==> config.mk <==
export PLATFORM = ihp-sg13g2
export DESIGN_NAME = store_buffer
export DESIGN_NICKNAME = d
export VERILOG_FILES = /design/src/rtl/store_buffer.sv
export SDC_FILE = /design/constraint.sdc
export NUM_CORES = 1
export LEC_CHECK = 0
export BUFFER_PORTS_ARGS = -buffer_cell sg13g2_buf_2
export CAP_MARGIN = 20
export CORE_UTILIZATION = 40
export CTS_BUF_LIST = sg13g2_buf_4 sg13g2_buf_8
export DETAILED_ROUTE_END_ITERATION = 10
export PLACE_DENSITY_LB_ADDON = 0.25
export REMOVE_ABC_BUFFERS = 1
export SLEW_MARGIN = 20
export SYNTH_ARGS = -nofsm -noshare
export SYNTH_HDL_FRONTEND = slang
export SYNTH_SLANG_ARGS = --single-unit
==> constraint.sdc <==
create_clock -name clock -period 12.6 [get_ports clock]
set_input_delay 1.26 -clock clock [delete_from_list [all_inputs] [get_ports clock]]
set_output_delay 1.26 -clock clock [all_outputs]
set_load 0.02 [all_outputs]
==> src/rtl/store_buffer.sv <==
// store_buffer: in-order store queue between the store reservation station and
// data memory. Stores are accepted with storeEnable, held until the ROB commits
// their tag, written out over a req/ack handshake, and announced on a one-cycle
// CDB-style broadcast.
// Optional feature macro: STORE_FWD_EN (combinational store-to-load forwarding
// probe on ld_addr / ld_hit / ld_data). Without it ld_hit and ld_data are tied to 0.
module store_buffer #(
  parameter int         DEPTH      = 4,
  parameter int         PTR_W      = 2,
  parameter logic [5:0] invalidNum = 6'b010000
) (
  input  logic        clock,
  input  logic        reset,
  // push side (store reservation station)
  input  logic        storeEnable,
  input  logic [31:0] data1_in,
  input  logic [31:0] data2_in,
  input  logic [5:0]  robNum_in,
  output logic        full,
  // commit side (ROB)
  input  logic        commitEnable,
  input  logic [5:0]  commitRobNum,
  // memory write port
  output logic        mem_req,
  output logic [31:0] mem_addr,
  output logic [31:0] mem_wdata,
  input  logic        mem_ack,
  // completion broadcast
  output logic        iscast_out,
  output logic [5:0]  robNum_out,
  // load forwarding probe
  input  logic [31:0] ld_addr,
  output logic        ld_hit,
  output logic [31:0] ld_data
);

  typedef enum logic [1:0] {
    IDLE = 2'd0,
    REQ  = 2'd1,
    DONE = 2'd2
  } state_t;

  localparam logic [PTR_W-1:0] PTR_ONE  = PTR_W'(1);
  localparam logic [PTR_W:0]   CNT_ONE  = (PTR_W + 1)'(1);
  localparam logic [PTR_W:0]   CNT_FULL = (PTR_W + 1)'(DEPTH);

  // entry storage
  logic             valid_reg     [DEPTH];
  logic             committed_reg [DEPTH];
  logic [31:0]      value_reg     [DEPTH];
  logic [31:0]      addr_reg      [DEPTH];
  logic [5:0]       tag_reg       [DEPTH];

  // queue bookkeeping
  logic [PTR_W-1:0] head_reg;
  logic [PTR_W-1:0] tail_reg;
  logic [PTR_W:0]   count_reg;
  logic [PTR_W:0]   count_next;
  logic             full_reg;

  // write-back FSM and its registered outputs
  state_t           state_reg;
  logic             mem_req_reg;
  logic [31:0]      mem_addr_reg;
  logic [31:0]      mem_wdata_reg;
  logic             iscast_reg;
  logic [5:0]       rob_out_reg;

  // per-cycle events
  logic             push;
  logic             pop;
  logic             head_ready;
  logic [DEPTH-1:0] push_sel;
  logic [DEPTH-1:0] pop_sel;
  logic [DEPTH-1:0] commit_sel;

  // A push is only taken when the registered full flag is low; a same-cycle
  // pop does not open a slot for the pushing store.
  assign push = storeEnable && !full_reg;

  // The head leaves the queue on the cycle memory accepts it.
  assign pop = (state_reg == REQ) && mem_ack;

  // The head may be issued once it holds a committed store.
  assign head_ready = valid_reg[head_reg] && committed_reg[head_reg];

  // Per-entry decode of which slot is written, retired or committed this cycle.
  generate
    for (genvar gi = 0; gi < DEPTH; gi++) begin : g_entry_sel
      assign push_sel[gi]   = push && (tail_reg == PTR_W'(gi));
      assign pop_sel[gi]    = pop && (head_reg == PTR_W'(gi));
      assign commit_sel[gi] = commitEnable && valid_reg[gi] &&
                              (tag_reg[gi] == commitRobNum);
    end
  endgenerate

  // Entry array: retire the head, fill the tail, mark tags the ROB committed.
  // Push wins over commit on the same slot so a commit in the push cycle is not seen.
  always_ff @(posedge clock or posedge reset) begin
    if (reset) begin
      for (int i = 0; i < DEPTH; i++) begin
        valid_reg[i]     <= 1'b0;
        committed_reg[i] <= 1'b0;
        value_reg[i]     <= '0;
        addr_reg[i]      <= '0;
        tag_reg[i]       <= '0;
      end
    end else begin
      for (int i = 0; i < DEPTH; i++) begin
        if (pop_sel[i]) begin
          valid_reg[i]     <= 1'b0;
          committed_reg[i] <= 1'b0;
        end else if (push_sel[i]) begin
          valid_reg[i]     <= 1'b1;
          committed_reg[i] <= 1'b0;
          value_reg[i]     <= data1_in;
          addr_reg[i]      <= data2_in;
          tag_reg[i]       <= robNum_in;
        end else if (commit_sel[i]) begin
          committed_reg[i] <= 1'b1;
        end
      end
    end
  end

  // Occupancy after this cycle's push/pop; simultaneous push and pop cancel.
  always_comb begin
    count_next = count_reg;
    case ({push, pop})
      2'b10:   count_next = count_reg + CNT_ONE;
      2'b01:   count_next = count_reg - CNT_ONE;
      default: count_next = count_reg;
    endcase
  end

  // Head/tail pointers (wrap mod DEPTH), occupancy and the registered full flag.
  always_ff @(posedge clock or posedge reset) begin
    if (reset) begin
      head_reg  <= '0;
      tail_reg  <= '0;
      count_reg <= '0;
      full_reg  <= 1'b0;
    end else begin
      if (pop) begin
        head_reg <= head_reg + PTR_ONE;
      end
      if (push) begin
        tail_reg <= tail_reg + PTR_ONE;
      end
      count_reg <= count_next;
      full_reg  <= (count_next == CNT_FULL);
    end
  end

  // Write-back FSM: issue the committed head, hold the request until ack, then
  // broadcast the retired tag for one cycle.
  always_ff @(posedge clock or posedge reset) begin
    if (reset) begin
      state_reg     <= IDLE;
      mem_req_reg   <= 1'b0;
      mem_addr_reg  <= '0;
      mem_wdata_reg <= '0;
      iscast_reg    <= 1'b0;
      rob_out_reg   <= invalidNum;
    end else begin
      case (state_reg)
        IDLE: begin
          iscast_reg  <= 1'b0;
          rob_out_reg <= invalidNum;
          if (head_ready) begin
            mem_req_reg   <= 1'b1;
            mem_addr_reg  <= addr_reg[head_reg];
            mem_wdata_reg <= value_reg[head_reg];
            state_reg     <= REQ;
          end
        end
        REQ: begin
          // address and data stay frozen while waiting for the ack
          if (mem_ack) begin
            mem_req_reg <= 1'b0;
            iscast_reg  <= 1'b1;
            rob_out_reg <= tag_reg[head_reg];
            state_reg   <= DONE;
          end
        end
        DONE: begin
          iscast_reg  <= 1'b0;
          rob_out_reg <= invalidNum;
          state_reg   <= IDLE;
        end
        default: begin
          mem_req_reg <= 1'b0;
          iscast_reg  <= 1'b0;
          rob_out_reg <= invalidNum;
          state_reg   <= IDLE;
        end
      endcase
    end
  end

  assign full       = full_reg;
  assign mem_req    = mem_req_reg;
  assign mem_addr   = mem_addr_reg;
  assign mem_wdata  = mem_wdata_reg;
  assign iscast_out = iscast_reg;
  assign robNum_out = rob_out_reg;

`ifdef STORE_FWD_EN
  // Slot index of the k-th oldest entry; walking these in order means the last
  // match found is the youngest store to that address.
  logic [PTR_W-1:0] age_idx [DEPTH];
  logic             fwd_hit;
  logic [31:0]      fwd_data;

  generate
    for (genvar gi = 0; gi < DEPTH; gi++) begin : g_age_idx
      assign age_idx[gi] = head_reg + PTR_W'(gi);
    end
  endgenerate

  // Youngest-match search over all valid entries, including the one in flight.
  always_comb begin
    fwd_hit  = 1'b0;
    fwd_data = '0;
    for (int k = 0; k < DEPTH; k++) begin
      if (valid_reg[age_idx[k]] && (addr_reg[age_idx[k]] == ld_addr)) begin
        fwd_hit  = 1'b1;
        fwd_data = value_reg[age_idx[k]];
      end
    end
  end

  assign ld_hit  = fwd_hit;
  assign ld_data = fwd_data;
`else
  // No forwarding: the probe port is accepted but ignored.
  logic ld_addr_unused;
  assign ld_addr_unused = ^ld_addr;
  assign ld_hit         = 1'b0;
  assign ld_data        = '0;
`endif

endmodule

---- Word level (Yosys, flattened, before mapping) ----
Index checks and enable logic that the tools add are counted.
storage, ports and cells
  flip-flop bits (word level) ............. 370
  input port bits ......................... 113
  output and inout port bits .............. 106
cells by class
  add/sub/neg operators ................... 4
  $lt $le $gt $ge ......................... 1
  eq/ne operators ......................... 17
  multiplexer cells ....................... 46
  bitwise logic cells ..................... 6
  reductions and logical operators ........ 38
operators with widths
  kind                   count
  $bmux W32 S2           2
  $mux W32               4
  $mux W1                28
  $eq A6 B6 Y1           4
  $mux W6                4
  $logic_and A1 B1 Y1    19
  $bmux W6 S2            1
  $eq A2 B2 Y1 const B   6
  $reduce_and A2 Y1      6
  $reduce_bool A3 Y1     4
  $eq A2 B1 Y1 const B   4
  $reduce_bool A2 Y1     4
  $logic_not A2 Y1       3
  $pmux W3 S2            1
  $not A1 Y1             5
  $add A2 B1 Y2 const B  2
  $bmux W1 S2            2
  $mux W2                2
  $ne A2 B2 Y1 const B   2
  $pmux W2 S2            1
  $add A3 B1 Y3 const B  1
  $eq A3 B3 Y1 const B   1
  $ge A3 B3 Y1 const B   1
  $not A2 Y3             1
  other kinds (4)        4

---- Logic depth before layout (Yosys ltp) ----
Gate-level depths: netlist of run 1.
  word-level depth ........................ 7
  depth in mapped cells ................... 8

---- Worst setup path after synthesis of run 1 ----
OpenSTA, ideal clock, no wires.
  kind .................................... input to register
  from .................................... in mem_ack
  to ...................................... reg tag_reg[12] (netlist name)
  arrival ................................. 2133 ps
  setup slack ............................. 10344 ps
  stages on the path ...................... 8
  path buffers ............................ 4
  cell sequence ........................... buf_8 -> nand3b_1 -> buf_4 -> or2_2 -> o21ai_1 -> buf_8 -> buf_8 -> mux2_2
on the way
  word-level cells in the longest chain between the ends .. 4
RTL lines
  what                                line  RTL
  start, declared                     27    input logic mem_ack,
  $logic_and A1 B1 Y1                 82    assign pop = (state_reg == REQ) && mem_ack;
  $logic_and A1 B1 Y1                 91    assign pop_sel[gi] = pop && (head_reg == PTR_W'(gi));
  $not A1 Y1 (no source line)         -
  $reduce_and A2 Y1 (no source line)  -
  end signal, assigned by index       118   tag_reg[i] <= robNum_in;
  end, declared                       52    logic [5:0] tag_reg [DEPTH];
Every way passes these cells.
A chain may end at the register's enable or synchronous reset.

---- Final worst setup path of run 1 ----
  from .................................... in storeEnable
  to ...................................... reg value_reg[1] (netlist name)
on the way
  word-level cells in the longest chain between the ends .. 3
RTL lines
  what                                line  RTL
  start, declared                     15    input logic storeEnable,
  $logic_and A1 B1 Y1                 79    assign push = storeEnable && !full_reg;
  $logic_and A1 B1 Y1                 90    assign push_sel[gi] = push && (tail_reg == PTR_W'(gi));
  $reduce_and A2 Y1 (no source line)  -
  end signal, assigned by index       116   value_reg[i] <= data1_in;
  end, declared                       50    logic [31:0] value_reg [DEPTH];
Every way passes these cells.

==> results.md, run 1 <==
* Status: complete, no violations
* Worst-path clk slew at 0.03 ns
* Post-Syn Area at 29800 sq um
* Vias in the first global route at 10231
* Initial antenna violation count at 0
* Fin. max-slew vios at 0
* Initial DRC Count at 280
* TritonCTS buffer count at 56
* Wire per inst at 39.2 um
* Critical path class: in2reg
* Min Tclk post-route at 3.36 ns
* First-pass GRT wire length at 77200 um
* Final setup TNS at 0 ns
* Syn avg cell area at 29.4 sq um
* Die height at 308 um
* Worst slew margin at 0.763
* Largest net degree at the start of global routing at 9
* Data required, critical path at 12.79 ns
* Die Wd at 308 um
* Max Freq at 298 MHz
* Worst slew pin tran at 0.595 ns
* Hold Violations, Final at 0
* Root Driver: buf_8
* Crit share post-route at 0.266
* PD cells at 138 nW/um^2
* WL Metal2 at 25600 um
* Vias post-DR at 8665
* CP bufs+invs at 5
* Crit-path most repeated cell: buf_1
* Critical path peak fanout at 8
* Layout Skew at 0.0106 ns
* Post-CTS Setup Inserts at 0
* TritonCTS clock tree: done
* Diodes inserted at 0
* Worst setup SP type: primary input
* Area delta synth->final at 9.12%
* Port Buffers at 153
* Crit path cell chain: buf_2 -> nor2b_2 -> nand3_1 -> nor2_1 -> buf_1 -> buf_1 -> buf_1 -> buf_1 -> mux2_1
* Hold Path Class: reg2reg
* Final Setup Violations at 0
* Clk sink count at 370
* ANT nets after route at 0
* Clock Path Buffers at 3
* GRT Overall Usage at 0.0701
* Data arrival time of the critical path at 3.54 ns
* RSZ-0062 raised after global routing: false
* Hold_ws at 0.288 ns
* Gp weighted congestion at 0.487
* Site Rows at 71
* Detail Placement HPWL at 37300 um
* Core ar. at 73000 sq um
* Peak supply drop at 1840 uV
* PostCTS Resize Cnt at 0
* Fraction of layout cells with a size suffix above 1 at 0.208
* Pins over their fanout limit at 0
* Yosys reg bits at 370
* Sequential area share after synthesis at 0.609
* Initial core utilization at 0.407
* Lkg Pwr at 2770 nW
* First-pass iteration count of the detailed router at 4
* Number of vias per cell at 6.69
* CTS H-tree lvls at 3
* Metal3 WL at 25000 um
* Post-layout nets at 1408
* Final wirelength at 50700 um
* Crit-path slowest cell: nor2_1
* Commonest non-fill, non-tap cell in the layout: dfrbpq_1
* Maximum capacitance violations at 0
* GRT overflow at 0
* WL Metal4 at 141 um
* Cells after Synth at 1014
* Crit. End Element: flip-flop
* # DRC at 0
* Total die area at 94700 sq um
* CP delay by family, top: buffers and inverters
* Hold Buf Count CTS at 0
* IO Count at 219
* Clock latency on the worst-skew pair at 0.31 ns
* Yosys warning total at 1
* Unique masters post-synth at 32
* N_taps at 0
* Most frequent cells in the layout: dfrbpq_1 (370), mux2_1 (290), buf_2 (153), buf_1 (137), mux4_1 (71)
* Slowest Stage Delay on Critical Path at 0.50 ns
-- worst register-to-register path, delay by kind of cell (launching register included) --
family,cells,stage delay [ns]
AO/OA/AOI/OAI,1,0.27
buffers and inverters,4,1.09
flip-flops,1,0.23
multiplexers,1,0.23
AND/OR/NAND/NOR,2,0.62
-- path summary, 6_finish.rpt --
| check | startpoint | endpoint | slack (ns) | depth (start not counted) |
|---|---|---|---|---|
| setup / recovery | storeEnable | value_reg[1] | 9.24 | 9 |
| hold / removal | committed_reg[0] | committed_reg[0] | 0.29 | 2 |
| setup reg to reg | state_reg[1] | value_reg[65] | 10.05 | 8 |
| hold reg to reg | committed_reg[0] | committed_reg[0] | 0.29 | 2 |
| max in group asynchronous | reset | mem_wdata[25] | 9.51 | 10 |
| min in group asynchronous | reset | tag_reg[6] | 1.33 | 2 |
-- cells in the mapped netlist (all sizes together) --
library cell | instances | share of area
a221oi | 1 | 0.00049
nor2b | 6 | 0.0020
nand4 | 1 | 0.00037
and3 | 1 | 0.00043
mux4 | 71 | 0.091
inv | 12 | 0.0022
tielo | 1 | 0.00024
or3 | 1 | 0.00049
nand2b | 4 | 0.0012
or2 | 1 | 0.00037
dfrbpq | 370 | 0.61
nor4 | 6 | 0.0026
nand3b | 4 | 0.0017
xor2 | 22 | 0.011
nor3 | 8 | 0.0024
nand2 | 9 | 0.0022
nor2 | 21 | 0.0051
a22oi | 2 | 0.00073
a21o | 1 | 0.00043
buf | 99 | 0.042
and2 | 1 | 0.00030
nand3 | 2 | 0.00061
mux2 | 345 | 0.21
a21oi | 12 | 0.0037
o21ai | 3 | 0.00091
xnor2 | 10 | 0.0049
-- routing by layer --
metal | vias to the layer above | part of all wire | track usage
Metal1 | 4567 | - | -
Metal2 | 4072 | 0.51 | 0.155
Metal3 | 26 | 0.49 | 0.127
Metal4 | 0 | 0.0028 | 0.000269
Metal5 | - | 0 | 0
-- report_power, final --
group          total [mW]  internal, mW  switching [mW]
combinational        1.26         0.794           0.468
clock               0.627         0.335           0.290
sequential           2.60          2.39           0.208
-- per-stage QoR --
step / setup WS, ns / cells / power, mW / area [sq um] / utilization
after floorplan: 4.90 / 947 / 3.81 / 28700 / -
after global placement: 8.85 / 1237 / 3.88 / 31100 / 0.426
after detailed placement: 8.84 / 1237 / 3.90 / 31100 / 0.426
after CTS: 9.18 / 1295 / 4.53 / 32500 / 0.445
after global routing: 9.08 / 1295 / 4.70 / 32500 / 0.445
final: 9.24 / 1295 / 4.49 / 32500 / 0.445
-- cell type report --
cell class	count	area, sq um
clock buffers	57	1340
multi-input cells	532	10300
clock inverters	1	18.1
inverters	12	65.3
flip-flops and latches	370	18100
fillers	4033	40600
tie cells	33	240
repair buffers	290	2380
-- cells by family after synthesis --
kind of cell / after synthesis / share of synthesized area
xor gates and xnor gates: 32 / 0.0156
and+or+nand+nor: 65 / 0.0198
DFF: 370 / 0.609
muxes: 416 / 0.305
buffers and inverters: 111 / 0.0446
other: 1 / 0.000244
AOI/OAI and AO/OA: 19 / 0.00622
(Power assumes the default switching activity.)
==> inputs of run 2 (changes only) <==
- clock period: 12.6 -> 3.3 ns (I/O delays scaled with it)
==> run 2 against run 1 <==
Cell count is 1.3% higher. Worst hold slack worse by 0.058 ns. Clock-buffer cell count is the same. Non-clock buffer count grew 15. Highest routed layer unchanged.
==> results.md, run 2 (synthesized netlist as in run 1, its figures left out) <==
* Status: complete, no violations
* Post-layout nets at 1423
* IO Count at 219
* GRT overflow at 0
* Most frequent cells in the layout: dfrbpq_1 (370), mux2_1 (290), buf_2 (161), buf_1 (140), mux4_1 (71)
* Hold wc startpoint: data2_in[9]
* Final Power at 17.2 mW
* Pins over their fanout limit at 0
* Min Tclk post-route at 2.25 ns
* Post-Layout Cell Count at 1312
* GRT Overall Usage at 0.0714
* Maximum capacitance violations at 0
* PostCTS Resize Cnt at 0
* RR Startpoint: state_reg[1]
* Post-placement cell area at 31300 sq um
* N_taps at 0
* Placed Cells at 1252
* Crit. End Element: flip-flop
* Hold Buf Count CTS at 0
* First-pass iteration count of the detailed router at 4
* Critical path peak fanout at 8
* Core ar. at 73000 sq um
* Clock latency on the worst-skew pair at 0.31 ns
* Detail Placement HPWL at 38500 um
* Area delta synth->final at 9.67%
* Critical path class: reg2reg
* Total die area at 94700 sq um
* Commonest non-fill, non-tap cell in the layout: dfrbpq_1
* Clock Path Buffers at 3
* First-pass GRT wire length at 78100 um
* Worst setup path startpoint: state_reg[1]
* Data required, critical path at 3.49 ns
* Largest net degree at the start of global routing at 9
* Vias post-DR at 8713
* Data arrival time of the critical path at 2.44 ns
* Diodes inserted at 0
* TritonCTS buffer count at 56
* Final wirelength at 51900 um
* Initial antenna violation count at 0
* Worst-path clk slew at 0.03 ns
* Site Rows at 71
* Hold Path Class: in2reg
* Final Setup Violations at 0
* Post-CTS Setup Inserts at 0
* CTS H-tree lvls at 3
* Clk sink count at 370
* Die Wd at 308 um
* Max Freq at 444 MHz
* Die height at 308 um
* Lkg Pwr at 2770 nW
* Initial DRC Count at 251
* Fraction of layout cells with a size suffix above 1 at 0.215
* Worst setup SP type: flip-flop
* RSZ-0062 raised after global routing: false
* PD cells at 526 nW/um^2
* Root Driver: buf_8
* ANT nets after route at 0
* Number of vias per cell at 6.64
* Port Buffers at 153
* Design Area, Final at 32600 sq um
* Hold Violations, Final at 0
* Worst slew pin tran at 0.750 ns
* Vias in the first global route at 10198
* Crit share post-route at 0.683
* Layout Skew at 0.0100 ns
* TritonCTS clock tree: done
* Worst slew margin at 0.701
* Gp weighted congestion at 0.486
* # DRC at 0
* Initial core utilization at 0.407
* Fin. max-slew vios at 0
* Peak supply drop at 6250 uV
* Wire per inst at 39.6 um
-- run 2: changes by cell type in the layout (fill, tap and decap cells not counted) --
cell	delta
buf_2	+8
inv_8	-1
inv_1	+2
buf_8	+1
buf_4	+3
inv_4	+1
buf_1	+3
-- run 2: where the power goes --
group / switching (mW) / internal, mW
logic: 1.81 / 3.06
registers: 0.788 / 9.12
clock network: 1.10 / 1.28
-- run 2: worst max-delay path, cell delays in order (launching register included) --
cell and delay [ns]:
dfrbpq_1 0.23, nand3b_1 0.35, or2_2 0.25, o21ai_1 0.59
buf_4 0.34, buf_2 0.18, mux2_2 0.20
-- run 2: area by class of cell --
cell class | count | area (sq um)
Clock inverter | 3 | 21.8
Clock buffer | 57 | 1340
Tie cell | 33 | 240
Fill cell | 4020 | 40400
Multi-Input combinational cell | 532 | 10300
Sequential cell | 370 | 18100
Timing Repair Buffer | 305 | 2540
Inverter | 12 | 65.3
-- run 2: path summary, 6_finish.rpt --
| path | end | slack, ns | depth (start not counted) |
|---|---|---|---|
| max | addr_reg[85] | 1.05 | 6 |
| max reg2reg | addr_reg[85] | 1.05 | 6 |
| min reg2reg | committed_reg[2] | 0.29 | 2 |
| max in group asynchronous | value_reg[52] | 1.95 | 6 |
| min in group asynchronous | tail_reg[1] | 0.61 | 3 |
| min | addr_reg[9] | 0.23 | 2 |
-- run 2: routing by layer --
layer | wire length [um] | track usage | up-vias | share of wire
Metal5 | 0 | 0 | - | 0
Metal4 | 176 | 0 | 0 | 0.0034
Metal3 | 25600 | 0.130 | 28 | 0.49
Metal2 | 26100 | 0.157 | 4091 | 0.50
Metal1 | - | - | 4594 | -
-- run 2: metrics by stage --
step | setup WS [ns] | hold slack [ns] | TNS [ns] | utilization
CTS | 0.948 | 0.191 | 0 | 0.447
detailed placement | 0.743 | 0.279 | 0 | 0.428
floorplan | -3.47 | 0.265 | -1643.61 | -
finish | 1.05 | 0.230 | 0 | 0.447
global placement | 0.758 | 0.280 | 0 | 0.428
global route | 0.781 | 0.184 | 0 | 0.447
==> inputs of run 3 (changes only) <==
- clock period: 3.3 -> 2.2 ns (I/O delays scaled with it)
==> run 3 against run 2 <==
Clock-buffer cell count is the same. Total power grew 50%. Global-route usage is essentially flat. Cell count grew 0.91%. Sequential cell count is the same. Core utilization grew 0.20 points. Worst hold slack lost 0.11 ns. Critical path type unchanged. Largest cell class unchanged.
==> results.md, run 3 (synthesized netlist as in run 1, its figures left out) <==
* Status: complete, no violations
* Fin util at 0.449
* Detail Placement HPWL at 38100 um
* Hold Violations, Final at 0
* Worst setup path startpoint: head_reg[0]
* Die Wd at 308 um
* Crit path cell chain: buf_1 -> buf_1 -> buf_1 -> mux4_1 -> mux2_1
* Final Setup Violations at 0
* Crit. End Element: flip-flop
* Total die area at 94700 sq um
* Worst slew margin at 0.838
* GRT Overall Usage at 0.0713
* PostCTS Resize Cnt at 0
* Data arrival time of the critical path at 1.92 ns
* Clock latency on the worst-skew pair at 0.31 ns
* Vias post-DR at 8777
* Vias in the first global route at 10202
* Min Tclk post-route at 1.73 ns
* CTS H-tree lvls at 3
* First-pass GRT wire length at 78300 um
* Hold wc startpoint: data2_in[10]
* Worst slew pin tran at 0.406 ns
* Crit path depth at 5
* R2R depth at 5
* Lkg Pwr at 2760 nW
* Reg2reg end: mem_addr[30]
* GRT overflow at 0
* Initial DRC Count at 313
* Wire per inst at 39.0 um
* PD cells at 786 nW/um^2
* Critical path class: reg2reg
* Pins over their fanout limit at 0
* Diodes inserted at 0
* Max Freq at 580 MHz
* CP delay by family, top: buffers and inverters
* TritonCTS buffer count at 56
* Site Rows at 71
* Fillcell total at 4027
* Post-placement cell area at 31400 sq um
* # DRC at 0
* Final wirelength at 51700 um
* Fraction of layout cells with a size suffix above 1 at 0.221
* Gp weighted congestion at 0.487
* Crit-path most repeated cell: buf_1
* Fin. max-slew vios at 0
* CP bufs+invs at 3
* Maximum capacitance violations at 0
* ANT nets after route at 0
* Data required, critical path at 2.39 ns
* Largest net degree at the start of global routing at 9
* IO Count at 219
* Critical path peak fanout at 8
* Core ar. at 73000 sq um
* Crit share post-route at 0.784
* Clock Path Buffers at 3
* Initial core utilization at 0.407
* Most frequent cells in the layout: dfrbpq_1 (370), mux2_1 (290), buf_2 (167), buf_1 (142), mux4_1 (71)
* RR Startpoint: head_reg[0]
* Final setup TNS at 0 ns
* N_taps at 0
* Design Area, Final at 32800 sq um
* Initial antenna violation count at 0
* Root Driver: buf_8
* Die height at 308 um
* Crit-path slowest cell: buf_1
* Worst setup SP type: flip-flop
* First-pass iteration count of the detailed router at 4
* Placed Cells at 1264
* Post-Layout Cell Count at 1324
* Area delta synth->final at 10.2%
* Slowest Stage Delay on Critical Path at 0.33 ns
* Hold Buf Count CTS at 0
* Hold Path Class: in2reg
* Number of vias per cell at 6.63
* Worst-path clk slew at 0.03 ns
* Post-layout nets at 1435
* Commonest non-fill, non-tap cell in the layout: dfrbpq_1
* Layout Skew at 0.0134 ns
* Slack of the worst reg-to-reg path at 0.47 ns
* Post-CTS Setup Inserts at 0
* Hold Crit Depth at 2
* Clk sink count at 370
* Hold Path End: addr_reg[42]
* TritonCTS clock tree: done
* Port Buffers at 153
* RSZ-0062 raised after global routing: false
* Peak supply drop at 6220 uV
run 3: power breakdown:
part           switching, mW  internal, mW
registers               1.21          13.7
clock network           1.66          1.92
logic                   2.70          4.60
total                   5.57          20.2
run 3: worst max path at each step:
stage | to | slack [ns]
final | mem_addr[30] | 0.47
after CTS | mem_addr[30] | 0.42
after detailed placement | mem_addr[30] | 0.44
after global routing | mem_addr[30] | 0.35
after global placement | mem_addr[30] | 0.46
after floorplan | addr_reg[0] | -4.46
run 3: worst reg2reg max path, stage by stage, from the launching register on:
cell	delay, ns
dfrbpq_1	0.29
buf_1	0.33
buf_1	0.30
buf_1	0.27
mux4_1	0.29
mux2_1	0.11
run 3: layout make-up:
cell class / count / area [sq um] / area share
clock buffers: 57 / 1340 / 0.0410
multi-input cells: 532 / 10300 / 0.314
inverters: 12 / 65.3 / 0.00199
clock inverters: 3 / 21.8 / 0.000664
flip-flops and latches: 370 / 18100 / 0.553
repair buffers: 317 / 2690 / 0.0820
tie cells: 33 / 240 / 0.00730
run 3: metrics by stage:
stage                     hold WS [ns]  power, mW  setup slack (ns)
after detailed placement         0.283       22.4             0.442
final                            0.120       25.8             0.474
after global routing            0.0702       27.0             0.349
after CTS                       0.0805       26.0             0.419
after floorplan                  0.265       21.8             -4.46
after global placement           0.278       22.3             0.456
run 3: layer usage:
metal   up-vias  GRT usage  routed length [um]
Metal1     4632          -                   -
Metal2     4121      0.157               25800
Metal3       22      0.130               25700
Metal4        2          0                 169
Metal5        -          0                   7
